File: config.mk
export PLATFORM = ihp-sg13g2
export DESIGN_NAME = mc_seq_ctrl
export DESIGN_NICKNAME = d
export VERILOG_FILES = /design/src/rtl/mc_seq_ctrl.sv
export SDC_FILE = /design/constraint.sdc
export NUM_CORES = 1
export LEC_CHECK = 0
export BUFFER_PORTS_ARGS = -buffer_cell sg13g2_buf_4
export CORE_AREA = 25 25 88 91
export CTS_CLUSTER_DIAMETER = 60
export DETAILED_ROUTE_END_ITERATION = 8
export DIE_AREA = 0 0 113 116
export GPL_TIMING_DRIVEN = 0
export MAX_ROUTING_LAYER = Metal4
export PLACE_DENSITY = 0.7
export SKIP_CTS_REPAIR_TIMING = 1
export SYNTH_ARGS = -nofsm -noshare
export SYNTH_HDL_FRONTEND = slang
export SYNTH_SLANG_ARGS = --single-unit
File: constraint.sdc
create_clock -name clk -period 1.6 [get_ports clk]
set_input_delay 0.48 -clock clk [delete_from_list [all_inputs] [get_ports clk]]
set_output_delay 0.48 -clock clk [all_outputs]
set_load 0.05 [all_outputs]
File: src/rtl/mc_seq_ctrl.sv
`default_nettype none
// ============================================================================
// Module   : mc_seq_ctrl
// Purpose  : Multi-cycle MIPS sequencing controller (IF/ID/EX/MEM/WB) with
//            memory-handshake wait timeout and a sticky error trap.
// Revision : 1.0 - initial release
// ============================================================================
module mc_seq_ctrl #(
  parameter int MAX_WAIT = 16,
  parameter int ALUOP_W  = 5
) (
  input  logic               clk,
  input  logic               rstn,
  input  logic [5:0]         opcode,
  input  logic [5:0]         func,
  input  logic               zero,
  input  logic               mem_ack,
  output logic               imem_req,
  output logic               dmem_req,
  output logic               PCWrite,
  output logic               IRWrite,
  output logic               RegWrite,
  output logic               MemRead,
  output logic               MemWrite,
  output logic               ALUSrc,
  output logic               ExtOp,
  output logic [1:0]         RegDst,
  output logic [1:0]         DatatoReg,
  output logic [1:0]         PC_sel,
  output logic [ALUOP_W-1:0] ALUCtrl,
  output logic [2:0]         state,
  output logic               illegal,
  output logic               err
);

  localparam logic [5:0] c_op_rtype = 6'b000000;
  localparam logic [5:0] c_op_ori   = 6'b001101;
  localparam logic [5:0] c_op_lui   = 6'b001111;
  localparam logic [5:0] c_op_slti  = 6'b001010;
  localparam logic [5:0] c_op_lw    = 6'b100011;
  localparam logic [5:0] c_op_sw    = 6'b101011;
  localparam logic [5:0] c_op_beq   = 6'b000100;
  localparam logic [5:0] c_op_bne   = 6'b000101;
  localparam logic [5:0] c_op_j     = 6'b000010;

  localparam logic [5:0] c_fn_add  = 6'b100000;
  localparam logic [5:0] c_fn_addu = 6'b100001;
  localparam logic [5:0] c_fn_sub  = 6'b100010;
  localparam logic [5:0] c_fn_subu = 6'b100011;
  localparam logic [5:0] c_fn_slt  = 6'b101010;

  localparam logic [ALUOP_W-1:0] c_aluop_nop = ALUOP_W'(0);
  localparam logic [ALUOP_W-1:0] c_aluop_lui = ALUOP_W'(1);
  localparam logic [ALUOP_W-1:0] c_aluop_add = ALUOP_W'(3);
  localparam logic [ALUOP_W-1:0] c_aluop_sub = ALUOP_W'(4);
  localparam logic [ALUOP_W-1:0] c_aluop_slt = ALUOP_W'(10);
  localparam logic [ALUOP_W-1:0] c_aluop_or  = ALUOP_W'(13);

  localparam logic [1:0] c_regdst_rt    = 2'b00;
  localparam logic [1:0] c_regdst_rd    = 2'b01;
  localparam logic [1:0] c_d2r_alu      = 2'b00;
  localparam logic [1:0] c_d2r_mem      = 2'b01;
  localparam logic [1:0] c_pcsel_newpc  = 2'b00;
  localparam logic [1:0] c_pcsel_branch = 2'b01;
  localparam logic [1:0] c_pcsel_jump   = 2'b10;

  localparam int c_cnt_w = (MAX_WAIT > 1) ? $clog2(MAX_WAIT) : 1;

  typedef enum logic [2:0] {
    S_IF  = 3'd0,
    S_ID  = 3'd1,
    S_EX  = 3'd2,
    S_MEM = 3'd3,
    S_WB  = 3'd4,
    S_ERR = 3'd5
  } state_t;

  state_t               r_state;
  logic [c_cnt_w-1:0]   r_wait;

  logic w_rtype, w_r_add, w_r_sub, w_r_slt, w_r_ok;
  logic w_ori, w_lui, w_slti, w_lw, w_sw, w_beq, w_bne, w_j;
  logic w_branch, w_ldst, w_legal, w_use_imm, w_zext, w_wait_done;
  logic [ALUOP_W-1:0] w_aluop;

  // The IR is only loaded in IF, so opcode/func stay stable from ID to WB.
  assign w_rtype   = (opcode == c_op_rtype);
  assign w_r_add   = w_rtype && (func == c_fn_add || func == c_fn_addu);
  assign w_r_sub   = w_rtype && (func == c_fn_sub || func == c_fn_subu);
  assign w_r_slt   = w_rtype && (func == c_fn_slt);
  assign w_r_ok    = w_r_add || w_r_sub || w_r_slt;
  assign w_ori     = (opcode == c_op_ori);
  assign w_lui     = (opcode == c_op_lui);
  assign w_slti    = (opcode == c_op_slti);
  assign w_lw      = (opcode == c_op_lw);
  assign w_sw      = (opcode == c_op_sw);
  assign w_beq     = (opcode == c_op_beq);
  assign w_bne     = (opcode == c_op_bne);
  assign w_j       = (opcode == c_op_j);
  assign w_branch  = w_beq || w_bne;
  assign w_ldst    = w_lw || w_sw;
  assign w_legal   = w_r_ok || w_ori || w_lui || w_slti || w_ldst || w_branch || w_j;
  assign w_use_imm = w_ori || w_lui || w_slti || w_ldst;
  assign w_zext    = w_ori || w_lui;
  assign w_wait_done = (r_wait == c_cnt_w'(MAX_WAIT - 1));

  always_comb begin
    w_aluop = c_aluop_add;
    if (w_r_sub || w_branch)     w_aluop = c_aluop_sub;
    else if (w_r_slt || w_slti)  w_aluop = c_aluop_slt;
    else if (w_ori)              w_aluop = c_aluop_or;
    else if (w_lui)              w_aluop = c_aluop_lui;
  end

  // The wait counter clears on every transition and only advances while a
  // request sits unacknowledged in IF or MEM.
  always_ff @(posedge clk or negedge rstn) begin
    if (!rstn) begin
      r_state <= S_IF;
      r_wait  <= '0;
    end else begin
      r_wait <= '0;
      case (r_state)
        S_IF: begin
          if (mem_ack)          r_state <= S_ID;
          else if (w_wait_done) r_state <= S_ERR;
          else                  r_wait  <= r_wait + c_cnt_w'(1);
        end
        S_ID:  r_state <= (w_j || !w_legal) ? S_IF : S_EX;
        S_EX: begin
          if (w_branch)    r_state <= S_IF;
          else if (w_ldst) r_state <= S_MEM;
          else             r_state <= S_WB;
        end
        S_MEM: begin
          if (mem_ack)          r_state <= w_lw ? S_WB : S_IF;
          else if (w_wait_done) r_state <= S_ERR;
          else                  r_wait  <= r_wait + c_cnt_w'(1);
        end
        S_WB:    r_state <= S_IF;
        S_ERR:   r_state <= S_ERR;
        default: r_state <= S_IF;
      endcase
    end
  end

  // Reset parks the FSM in IF, so the fetch outputs are qualified by rstn to
  // keep every request and enable low while reset is held.
  always_comb begin
    imem_req  = 1'b0;
    dmem_req  = 1'b0;
    PCWrite   = 1'b0;
    IRWrite   = 1'b0;
    RegWrite  = 1'b0;
    MemRead   = 1'b0;
    MemWrite  = 1'b0;
    ALUSrc    = 1'b0;
    ExtOp     = 1'b0;
    RegDst    = c_regdst_rt;
    DatatoReg = c_d2r_alu;
    PC_sel    = c_pcsel_newpc;
    ALUCtrl   = c_aluop_nop;
    illegal   = 1'b0;
    err       = 1'b0;
    case (r_state)
      S_IF: begin
        imem_req = rstn;
        IRWrite  = rstn && mem_ack;
        PCWrite  = rstn && mem_ack;
      end
      S_ID: begin
        if (w_j) begin
          PCWrite = 1'b1;
          PC_sel  = c_pcsel_jump;
        end else if (!w_legal) begin
          illegal = 1'b1;
        end
      end
      S_EX: begin
        ALUSrc  = w_use_imm;
        ExtOp   = !w_zext;
        ALUCtrl = w_aluop;
        RegDst  = w_r_ok ? c_regdst_rd : c_regdst_rt;
        if (w_branch) begin
          PC_sel  = c_pcsel_branch;
          PCWrite = w_beq ? zero : !zero;
        end
      end
      S_MEM: begin
        dmem_req = 1'b1;
        MemRead  = w_lw;
        MemWrite = w_sw;
      end
      S_WB: begin
        RegWrite  = 1'b1;
        DatatoReg = w_lw ? c_d2r_mem : c_d2r_alu;
        RegDst    = w_r_ok ? c_regdst_rd : c_regdst_rt;
      end
      S_ERR:   err = 1'b1;
      default: ;
    endcase
  end

  assign state = r_state;

endmodule
`default_nettype wire

==> reports/results.env, run 1 <==
DRT_FIRST_ITER_VIOLATIONS=85
INITIAL_UTIL=0.323
FIRSTDRTPASSITERS=4
GR-USAGE-ALL-LAYERS=0.0554
N_TAP_CELL=0
PWR-SHARE-CLK=0.198
PLACE_INST=148
RSZ0062_AT_GRT='yes'
REPORT.FINAL.SETUP_VIOL=8
YOSYSWARNINGS=1
DRIVE_GT1_FRAC=0.449
TIMING.CLOCK.SKEW_NS=0.00375
WORST_IR_DROP_VDD_mV=0.345
VIAS_IN_THE_FIRST_GLOBAL_ROUTE=854
FLOORPLAN.DIE_AREA_SQ_UM=13100
DIE_W_UM=113
WORST-SLEW-PIN-TRANSITION_NS=0.184
FINALPOWER_uW=385
VIAS_PER_CELL=5.62
WORST-PATH-MAX-FANOUT=5
CTSROOTBUFFERMASTER='sg13g2_buf_2'
POWER.NET_SWITCHING_uW=75.5
TOTALWIRELENGTH_UM=4260
NUM_ROWS=17
SHARE_COMB_OF_TOTAL_POWER=0.208
DRV_SLEW=0
TRITONCTS.NUM_BUFFERS=3
HOLD_VIOL_FINAL=0
SEQ_AREA_FRAC_SYNTH=0.265
WORSTSETUPPATHTYPE='in2out'
SYNTH_CELL_TYPES=31
ROUTEDWLPERCELL_UM=25.5
FINALNETCOUNT=184
FINALCRITPERIODSHARE=1.11
NUMPORTBUFFERS=37
LAYOUT-AREA-OVERHEAD-VS-SYNTH_PCT=79.7
MAPPEDNETLISTAREA_SQ_UM=1300
MULTIINPUTGATEAREA_SQ_UM=996
GR-USAGE-METAL3=0.0596
UTILIZATION_OF_THE_CORE_AFTER_ROUTING=0.581
POWER.INTERNAL_uW=309
CTS_TREE='built'
CLOCK-SINKS=7
POSTSYNTHAREAPERCELL_SQ_UM=12.2
GRT_USE_METAL2=0.105
DETAILROUTE.VIA_COUNT=938
CLOCKBUFFERDEPTH=2
POWER-PER-CELL-AREA_nW_PER_UM2=165
DP_HPWL_UM=3290
POWER.LEAKAGE_uW=0.126
WORST-ENDPOINT-ARRIVAL_NS=1.30
DRC_ERRORS=0
GR-TOTAL-OVERFLOW=0
SEQPWRFRAC=0.594
ANTENNA_FOUND_INITIAL=0
FINAL_WTD_CONGESTION=0.659
RUN_STATUS='complete, but fails checks'
GLOBAL_ROUTE_WIRE_LENGTH_BEFORE_REPAIR_UM=5790
SEQCELLAREA_SQ_UM=343
METAL4_TRACK_USAGE_GR=0
FANOUT_VIOLATIONS=0
TIMING.CRITICAL_PATH.FROM_TYPE='primary input'
WORST_SLEW_MARGIN_REL=0.927
CTSHTREEMAXLEVEL=1
GR-MAX-USAGE-LAYER='Metal2'
ANTENNA_CELLS_INSERTED=0
POSTROUTEANTENNANETS=0
SYNTHCELLS=106
WORST_SETUP_HOLD_PATH_CLK_SLEW_NS=0.04
P_SW_FRAC=0.196
LAYOUT.CELLS.MOST_COMMON='sg13g2_buf_4'
DIE_HEIGHT_UM=116
FMAXACHIEVABLE_MHz=563
WORSTHOLDPATHTYPE='reg2reg'
SETUP_WS_NS=-0.178
CRITPATHCAPTURETYPE='primary output'
VIOLATIONS='setup timing'
CORE-AREA_SQ_UM=4010
REGISTER_BIT_TOTAL_FROM_SYNTHESIS=7
PIN_COUNT=41
CP_DATA_REQUIRED_TIME_NS=1.12
CLOCK_LATENCY_NS=0.15
FINAL.FILL_COUNT=229
LAYOUT.CELLS.MOST_COMMON_LIST='26 x sg13g2_buf_4, 17 x sg13g2_buf_1, 12 x sg13g2_buf_8'
PIN_COUNT_OF_THE_BIGGEST_NET_ENTERING_GLOBAL_ROUTING=9
POST_LAYOUT_NONFILLER_INSTANCES=167
DRV.MAX_CAP_VIOLATION_COUNT=0
MIN_PERIOD_NS=1.78
registers in the layout, indices dropped and copies added, names as in the netlist:
name    flops
r_wait      4
state       3
path summary, 6_finish.rpt:
path / from / to / slack (ns) / depth (start not counted)
setup / recovery: opcode[3] / PCWrite / -0.18 / 7
hold / removal: r_wait[0] / r_wait[0] / 0.31 / 1
setup reg to reg: state[0] / state[2] / 0.55 / 7
hold reg to reg: r_wait[0] / r_wait[0] / 0.31 / 1
max in group asynchronous: rstn / state[2] / 1.01 / 1
min in group asynchronous: rstn / r_wait[3] / 0.57 / 1
critical path: stages:
cell and delay [ns]:
sg13g2_buf_16 0.06, sg13g2_nand2b_1 0.10, sg13g2_nor4_2 0.17, sg13g2_nor2b_2 0.18, sg13g2_and2_1 0.12, sg13g2_or3_2 0.10, sg13g2_buf_8 0.09
layout make-up:
class	count	share of cell area
tie	3	0.00935
inverter	7	0.0218
buffer	3	0.00935
timing repair buffer	55	0.370
sequential	7	0.147
multi-input combinational	88	0.428
clock buffer	3	0.0117
clock inverter	1	0.00234
Yosys cell counts:
library cell / number / area share
sg13g2_nor3_2: 1 / 0.013
sg13g2_dfrbpq_1: 7 / 0.26
sg13g2_a221oi_1: 1 / 0.011
sg13g2_and2_1: 5 / 0.035
sg13g2_nand4_1: 1 / 0.0084
sg13g2_a21o_1: 1 / 0.0098
sg13g2_nor4_2: 3 / 0.050
sg13g2_nor2_1: 9 / 0.050
sg13g2_or3_1: 1 / 0.0098
sg13g2_o21ai_1: 6 / 0.042
sg13g2_a22oi_1: 1 / 0.0084
sg13g2_nand3_1: 3 / 0.021
sg13g2_and3_1: 2 / 0.020
sg13g2_nand2b_1: 2 / 0.014
sg13g2_xnor2_1: 2 / 0.022
sg13g2_buf_1: 3 / 0.017
sg13g2_nor3_1: 7 / 0.049
sg13g2_or4_1: 1 / 0.011
sg13g2_xor2_1: 2 / 0.022
sg13g2_nand3b_1: 3 / 0.029
sg13g2_tielo: 1 / 0.0056
sg13g2_nor4_1: 1 / 0.0084
sg13g2_nand2b_2: 1 / 0.011
sg13g2_nor2b_2: 1 / 0.0098
sg13g2_inv_1: 7 / 0.029
sg13g2_or2_1: 1 / 0.0070
sg13g2_a21oi_1: 5 / 0.035
sg13g2_nor2b_1: 12 / 0.084
sg13g2_nand2_1: 14 / 0.078
sg13g2_or3_2: 1 / 0.011
sg13g2_and4_1: 1 / 0.011
layer usage:
layer	wire length, um	part of all wire	vias to the layer above
Metal2	2470	0.58	433
Metal3	1670	0.39	22
Metal4	124	0.029	0
Metal1	-	-	483
Metal5	0	0	-
power groups by stage:
stage	logic [uW]	clock network [uW]	registers, uW
6_report	80.1	76.4	229
5_1_grt	85.2	90.9	228
4_1_cts	63.2	80.2	228
3_5_place_dp	62.9	0	231
3_3_place_gp	61.9	0	231
2_1_floorplan	28.3	0	232
stage by stage:
step	TNS (ns)	hold slack [ns]	cell area [sq um]	setup WS, ns
6_report	-0.882	0.314	2330	-0.178
5_1_grt	-1.59	0.342	2330	-0.253
4_1_cts	-1.61	0.316	1980	-0.222
3_5_place_dp	-1.44	0.302	1950	-0.209
3_3_place_gp	-1.31	0.297	1930	-0.212
2_1_floorplan	-0.311	0.282	1390	-0.248
kinds of logic (layout without fill, tap and decap cells):
family / Yosys count / in the layout / share of synthesized area
AO/OA/AOI/OAI: 14 / 14 / 0.106
XOR/XNOR: 4 / 4 / 0.0448
buffers and inverters: 10 / 69 / 0.0462
flip-flops: 7 / 7 / 0.265
other: 1 / 3 / 0.00560
AND/OR/NAND/NOR: 70 / 70 / 0.532
Note: power is estimated with default switching activity, not from simulation.
==> inputs of run 2 (changes only) <==
- TNS_END_PERCENT: not set -> 10
==> run 2 against run 1 <==
  * The run still ends with setup timing unresolved
  * Core utilization fell by 0.95 points
  * Largest cell class unchanged
  * Sequential share of layout area rose by 0.32 points
  * Flip-flop and latch count did not move
  * Clock power rose by 4.7%
  * Critical path type unchanged
  * Register-to-register slack barely moved
  * Clock skew fell by 0.0029 ns
  * Global-route usage fell by 0.11 points
  * Worst setup slack improved by 0.051 ns
  * Wire length fell by 3.2%
==> reports/results.env, run 2 (synthesized netlist as in run 1, its figures left out) <==
RUN_STATUS='complete, but fails checks'
VIOLATIONS='setup timing'
PLACE_INST=148  # unchanged
RSZ0062_AT_GRT='yes'
FIRSTDRTPASSITERS=4  # unchanged
HOLD_START='r_wait[0]'
R2R-START='state[1]'
CRITPATHCAPTURETYPE='primary output'
PLACEDINSTANCEAREA_SQ_UM=1900  # -2.6%
N_TAP_CELL=0  # unchanged
FANOUT_VIOLATIONS=0  # unchanged
DRV.MAX_CAP_VIOLATION_COUNT=0  # unchanged
WORST-ENDPOINT-ARRIVAL_NS=1.25  # -0.05 ns
LAYOUT-AREA-OVERHEAD-VS-SYNTH_PCT=76.8
DRV_SLEW=0  # unchanged
CLOCK_LATENCY_NS=0.15  # about the same
CORE-AREA_SQ_UM=4010  # unchanged
WORST_IR_DROP_VDD_mV=0.672  # +95%
HOLD_VIOL_FINAL=0  # unchanged
TOTALWIRELENGTH_UM=4130  # -3.2%
ANTENNA_FOUND_INITIAL=0  # unchanged
VIAS_IN_THE_FIRST_GLOBAL_ROUTE=845  # -1.1%
NUMPORTBUFFERS=37  # unchanged
REPORT.FINAL.SETUP_VIOL=9  # +1
POWER.LEAKAGE_uW=0.131  # +4.6%
PIN_COUNT=41  # unchanged
FLOORPLAN.DIE_AREA_SQ_UM=13100  # unchanged
DRT_FIRST_ITER_VIOLATIONS=52  # -39%
DRIVE_GT1_FRAC=0.438  # -0.0116
PATH_CELLS='buf_16 -> nor4_2 -> nand3_1 -> nand3b_1 -> a21oi_2 -> buf_8'
DRC_ERRORS=0  # unchanged
WORSTSETUPSTARTPOINT='func[4]'
CRIT_PATH_MAX_INCR_DELAY_NS=0.20  # +0.02 ns
WORSTSETUPPATHTYPE='in2out'
GR-TOTAL-OVERFLOW=0  # unchanged
FINALCRITPERIODSHARE=1.08  # -0.0319
TIMING.CLOCK.SKEW_NS=0.000848  # -0.00290 ns
DP_HPWL_UM=3280  # about the same
CTS_TREE='built'
CTSHTREEMAXLEVEL=1  # unchanged
SLOWEST_LIBRARY_CELL_ON_THE_WORST_PATH='sg13g2_nand3b_1'
ROUTEDWLPERCELL_UM=25.8  # +1.0%
GLOBAL_ROUTE_WIRE_LENGTH_BEFORE_REPAIR_UM=5610  # -3.1%
CTSROOTBUFFERMASTER='sg13g2_buf_2'
CLOCKBUFFERDEPTH=2  # unchanged
POST_LAYOUT_NONFILLER_INSTANCES=160  # -4.2%
SETUP_WS_NS=-0.126  # +0.0511 ns
REGISTER_NAME_WITH_THE_MOST_FLOPS='r_wait'
WORST-PATH-MAX-FANOUT=3  # -2
FINALNETCOUNT=177  # -3.8%
FINAL_CELL_AREA_SQ_UM=2290  # -1.6%
CP_DATA_REQUIRED_TIME_NS=1.12  # about the same
LARGEST_REGISTER_FFS=4  # unchanged
DETAILROUTE.VIA_COUNT=886  # -5.5%
ANTENNA_CELLS_INSERTED=0  # unchanged
WORST_SLEW_MARGIN_REL=0.905  # -0.0220
DIE_W_UM=113  # unchanged
WORST_SETUP_HOLD_PATH_CLK_SLEW_NS=0.05  # about the same
LAYOUT.CELLS.MOST_COMMON_LIST='23 x sg13g2_buf_4, 12 x sg13g2_nand2_1, 11 x sg13g2_buf_8'
POSTROUTEANTENNANETS=0  # unchanged
TIMING.CRITICAL_PATH.FROM_TYPE='primary input'
INITIAL_UTIL=0.323  # unchanged
LAYOUT.CELLS.MOST_COMMON='sg13g2_buf_4'
DIE_HEIGHT_UM=116  # unchanged
PIN_COUNT_OF_THE_BIGGEST_NET_ENTERING_GLOBAL_ROUTING=9  # unchanged
GR-USAGE-ALL-LAYERS=0.0543  # -0.00108
FMAXACHIEVABLE_MHz=579  # +3.0%
TRITONCTS.NUM_BUFFERS=3  # unchanged
CLOCK-SINKS=7  # unchanged
VIAS_PER_CELL=5.54  # -1.4%
FINAL_WTD_CONGESTION=0.684  # +3.8%
WORSTHOLDPATHTYPE='reg2reg'
NUM_ROWS=17  # unchanged
WORST-SLEW-PIN-TRANSITION_NS=0.239  # +0.0551 ns
POWER-PER-CELL-AREA_nW_PER_UM2=171  # +3.4%
MIN_PERIOD_NS=1.73  # -0.0511 ns
==> run 2: cell types whose count changed in the layout (fill, tap and decap cells not counted), moves of 2 or more <==
cell            delta
sg13g2_nand2_1     +2
sg13g2_buf_2       +2
sg13g2_buf_16      +2
sg13g2_buf_1       -7
sg13g2_nor3_1      +3
sg13g2_nor3_2      -3
sg13g2_nand2_2     -2
sg13g2_buf_4       -3
==> run 2: metal layers <==
metal / part of all wire / track usage / wire, um
Metal2: 0.53 / 0.0935 / 2200
Metal3: 0.45 / 0.0663 / 1870
Metal4: 0.014 / 0 / 56
Metal5: 0 / - / 0
==> run 2: layout make-up <==
class                   instances  area [sq um]
fillers                       220          1720
multi-input cells              88           965
repair buffers                 48           853
flip-flops and latches          7           345
inverters                       7          50.8
clock buffers                   3          27.2
plain buffers                   3          21.8
tie cells                       3          21.8
clock inverters                 1          5.44
==> run 2: worst paths after layout <==
path / to / slack, ns / cells past startpoint
setup reg to reg: state[2] / 0.56 / 6
max in group asynchronous: r_wait[2] / 1.02 / 1
hold / removal: r_wait[0] / 0.32 / 1
setup / recovery: ALUCtrl[2] / -0.13 / 6
min in group asynchronous: r_wait[0] / 0.56 / 1
hold reg to reg: r_wait[0] / 0.32 / 1
==> run 2: report_power, final <==
group,internal (uW),switching [uW]
sequential,229,0
clock,38.9,41.0
combinational,47.2,35.9
==> run 2: critical path, delay by kind of cell <==
family | cells | cell delay [ns]
compound gates | 1 | 0.12
simple gates | 3 | 0.48
buf+inv | 2 | 0.17
==> run 2: through the flow <==
step	setup TNS, ns	power, uW	hold slack (ns)	util	worst slack [ns]
after floorplan	-1.16	259	0.282	-	-0.248
after global placement	-1.08	292	0.298	0.468	-0.196
after detailed placement	-1.31	294	0.307	0.474	-0.227
after CTS	-1.52	372	0.321	0.482	-0.226
after global routing	-1.42	407	0.341	0.571	-0.218
final	-0.763	392	0.322	0.571	-0.126
==> inputs of run 3 (changes only) <==
- CELL_PAD_IN_SITES_DETAIL_PLACEMENT: not set -> 2
- CELL_PAD_IN_SITES_GLOBAL_PLACEMENT: not set -> 2
- CORE_AREA: 25 25 88 91 -> 25 25 97 100
- DIE_AREA: 0 0 113 116 -> 0 0 122 125
- PLACE_DENSITY: 0.7 -> 0.89
==> run 3 against run 2 <==
  * The flow still finishes with violations (setup timing)
  * Power up 7.8%
  * Non-clock buffer count is 2 lower
  * Combinational power down 7.5%
  * Flip-flop and latch count did not move
  * Clock power grew 45%
  * Worst hold slack better by 0.0020 ns
  * Critical path depth unchanged
  * Final area shrank 2.5%
  * Final cell count down 1.3%
  * Critical endpoint is now ALUSrc
==> reports/results.env, run 3 (synthesized netlist as in run 1, its figures left out) <==
FINAL_WTD_CONGESTION=0.669  # -2.2%
ROUTEDWLPERCELL_UM=30.0  # +16%
DRT_FIRST_ITER_VIOLATIONS=48  # -7.7%
GR-TOTAL-OVERFLOW=0  # unchanged
DETAIL_ROUTE.WIRELENGTH.METAL2_UM=2680  # +22%
FIRSTDRTPASSITERS=4  # unchanged
FLOORPLAN.DIE_AREA_SQ_UM=15300  # +16%
CLOCK_LATENCY_NS=0.17  # +0.02 ns
PIN_COUNT_OF_THE_BIGGEST_NET_ENTERING_GLOBAL_ROUTING=9  # unchanged
FINALNETCOUNT=175  # -1.1%
REG2REG_DEPTH=6  # unchanged
DR_WL_METAL4_UM=33  # -41%
DRC_ERRORS=0  # unchanged
MIN_PERIOD_NS=1.76  # +0.0309 ns
WORST-SLEW-PIN-TRANSITION_NS=0.254  # +0.0150 ns
WORST_IR_DROP_VDD_mV=1.12  # +67%
DRV.MAX_CAP_VIOLATION_COUNT=0  # unchanged
FINALCRITPERIODSHARE=1.10  # +0.0193
WORSTSETUPPATHTYPE='in2out'
PIN_COUNT=41  # unchanged
DRIVE_GT1_FRAC=0.443  # +0.00554
INITIAL_UTIL=0.252  # -0.0709
LAYOUT.CELLS.MOST_COMMON='sg13g2_buf_4'
FMAXACHIEVABLE_MHz=569  # -1.8%
TRITONCTS.NUM_BUFFERS=3  # unchanged
FINALPOWER_uW=422  # +7.8%
FANOUT_VIOLATIONS=0  # unchanged
GR-USAGE-ALL-LAYERS=0.0558  # +0.00151
N_TAP_CELL=0  # unchanged
VIAS_PER_CELL=5.67  # +2.4%
TOTALWIRELENGTH_UM=4740  # +15%
CTSHTREEMAXLEVEL=1  # unchanged
CTS_TREE='built'
REGISTER_NAME_WITH_THE_MOST_FLOPS='r_wait'
NUMPORTBUFFERS=37  # unchanged
DETAILROUTE.VIA_COUNT=896  # +1.1%
ANTENNA_CELLS_INSERTED=0  # unchanged
TIMING.CLOCK.SKEW_NS=0.00221  # +0.00136 ns
POST_LAYOUT_NONFILLER_INSTANCES=158  # -1.3%
REPORT.FINAL.SETUP_VIOL=12  # +3
LARGEST_REGISTER_FFS=4  # unchanged
CORE-AREA_SQ_UM=5140  # +28%
TIMING.CRITICAL_PATH.FROM_TYPE='primary input'
WORSTHOLDPATHTYPE='reg2reg'
WORST-ENDPOINT-ARRIVAL_NS=1.28  # +0.03 ns
CLOCKBUFFERDEPTH=2  # unchanged
PLACE_WS_NS=-0.231  # -0.00446 ns
RUN_STATUS='complete, but fails checks'
GLOBAL_ROUTE_WIRE_LENGTH_BEFORE_REPAIR_UM=6760  # +21%
DRV_SLEW=0  # unchanged
LAYOUT-AREA-OVERHEAD-VS-SYNTH_PCT=72.3
POWER-PER-CELL-AREA_nW_PER_UM2=189  # +11%
WORST-PATH-MAX-FANOUT=8  # +5
DP_HPWL_UM=3810  # +16%
POWER.LEAKAGE_uW=0.192  # +46%
WORST_SETUP_HOLD_PATH_CLK_SLEW_NS=0.03  # -0.02 ns
PLACE_INST=148  # unchanged
CRITPATHCAPTURETYPE='primary output'
CTSROOTBUFFERMASTER='sg13g2_buf_4'
METAL3_WIRELENGTH_UM=2030  # +8.7%
R2R-START='state[1]'
WORSTSETUPSTARTPOINT='opcode[1]'
HOLD_START='r_wait[0]'
HOLD_DEPTH=1  # unchanged
CP_DATA_REQUIRED_TIME_NS=1.12  # about the same
SETUP_WS_NS=-0.157  # -0.0309 ns
RSZ0062_AT_GRT='yes'
DIE_W_UM=122  # +8.0%
CLOCK-SINKS=7  # unchanged
VIAS_IN_THE_FIRST_GLOBAL_ROUTE=976  # +16%
DIE_HEIGHT_UM=125  # +7.8%
WORST_SLEW_MARGIN_REL=0.899  # -0.00599
FIN_TNS_SETUP_NS=-1.15  # -0.382 ns
VIOLATIONS='setup timing'
NUM_ROWS=19  # +2
ANTENNA_FOUND_INITIAL=0  # unchanged
POSTROUTEANTENNANETS=0  # unchanged
HOLD_VIOL_FINAL=0  # unchanged
LAYOUT.CELLS.MOST_COMMON_LIST='29 x sg13g2_buf_4, 12 x sg13g2_nand2_1, 11 x sg13g2_buf_8'
## run 3: cell count changes in the layout (fill, tap and decap cells not counted), sizes merged
cell,change
buf,-2
## run 3: cell type report
cell class                      instances  area, sq um
Clock inverter                          1         5.44
Tie cell                                3         21.8
Timing Repair Buffer                   46          786
Sequential cell                         7          345
Buffer                                  3         21.8
Fill cell                             371         2900
Clock buffer                            3         43.5
Inverter                                7         50.8
Multi-Input combinational cell         88          958
## run 3: final timing paths
path	slack [ns]	to
min	0.32	r_wait[0]
min in group asynchronous	0.55	state[0]
max	-0.16	ALUSrc
min reg2reg	0.32	r_wait[0]
max reg2reg	0.56	state[2]
max in group asynchronous	1.03	r_wait[0]
## run 3: critical path, cell delays in order
cell,delay (ns)
sg13g2_buf_4,0.09
sg13g2_nor2b_1,0.18
sg13g2_nand3b_1,0.15
sg13g2_a21oi_2,0.11
sg13g2_nor2b_1,0.12
sg13g2_buf_4,0.14
## run 3: where the power goes
part / switching, uW / internal, uW
clock: 45.3 / 70.4
sequential: 0 / 229
combinational: 36.6 / 40.3
## run 3: per-layer routing
metal   track usage  up-vias  part of all wire
Metal5            -        -                 0
Metal4            0        0            0.0070
Metal3       0.0631        8              0.43
Metal2        0.103      422              0.56
Metal1            -      466                 -
## run 3: through the flow
stage | instance area, sq um | utilization | hold WS (ns)
floorplan | 1340 | - | 0.282
global placement | 1880 | 0.366 | 0.293
detailed placement | 1900 | 0.370 | 0.315
CTS | 1950 | 0.379 | 0.327
global route | 2230 | 0.434 | 0.349
finish | 2230 | 0.434 | 0.324
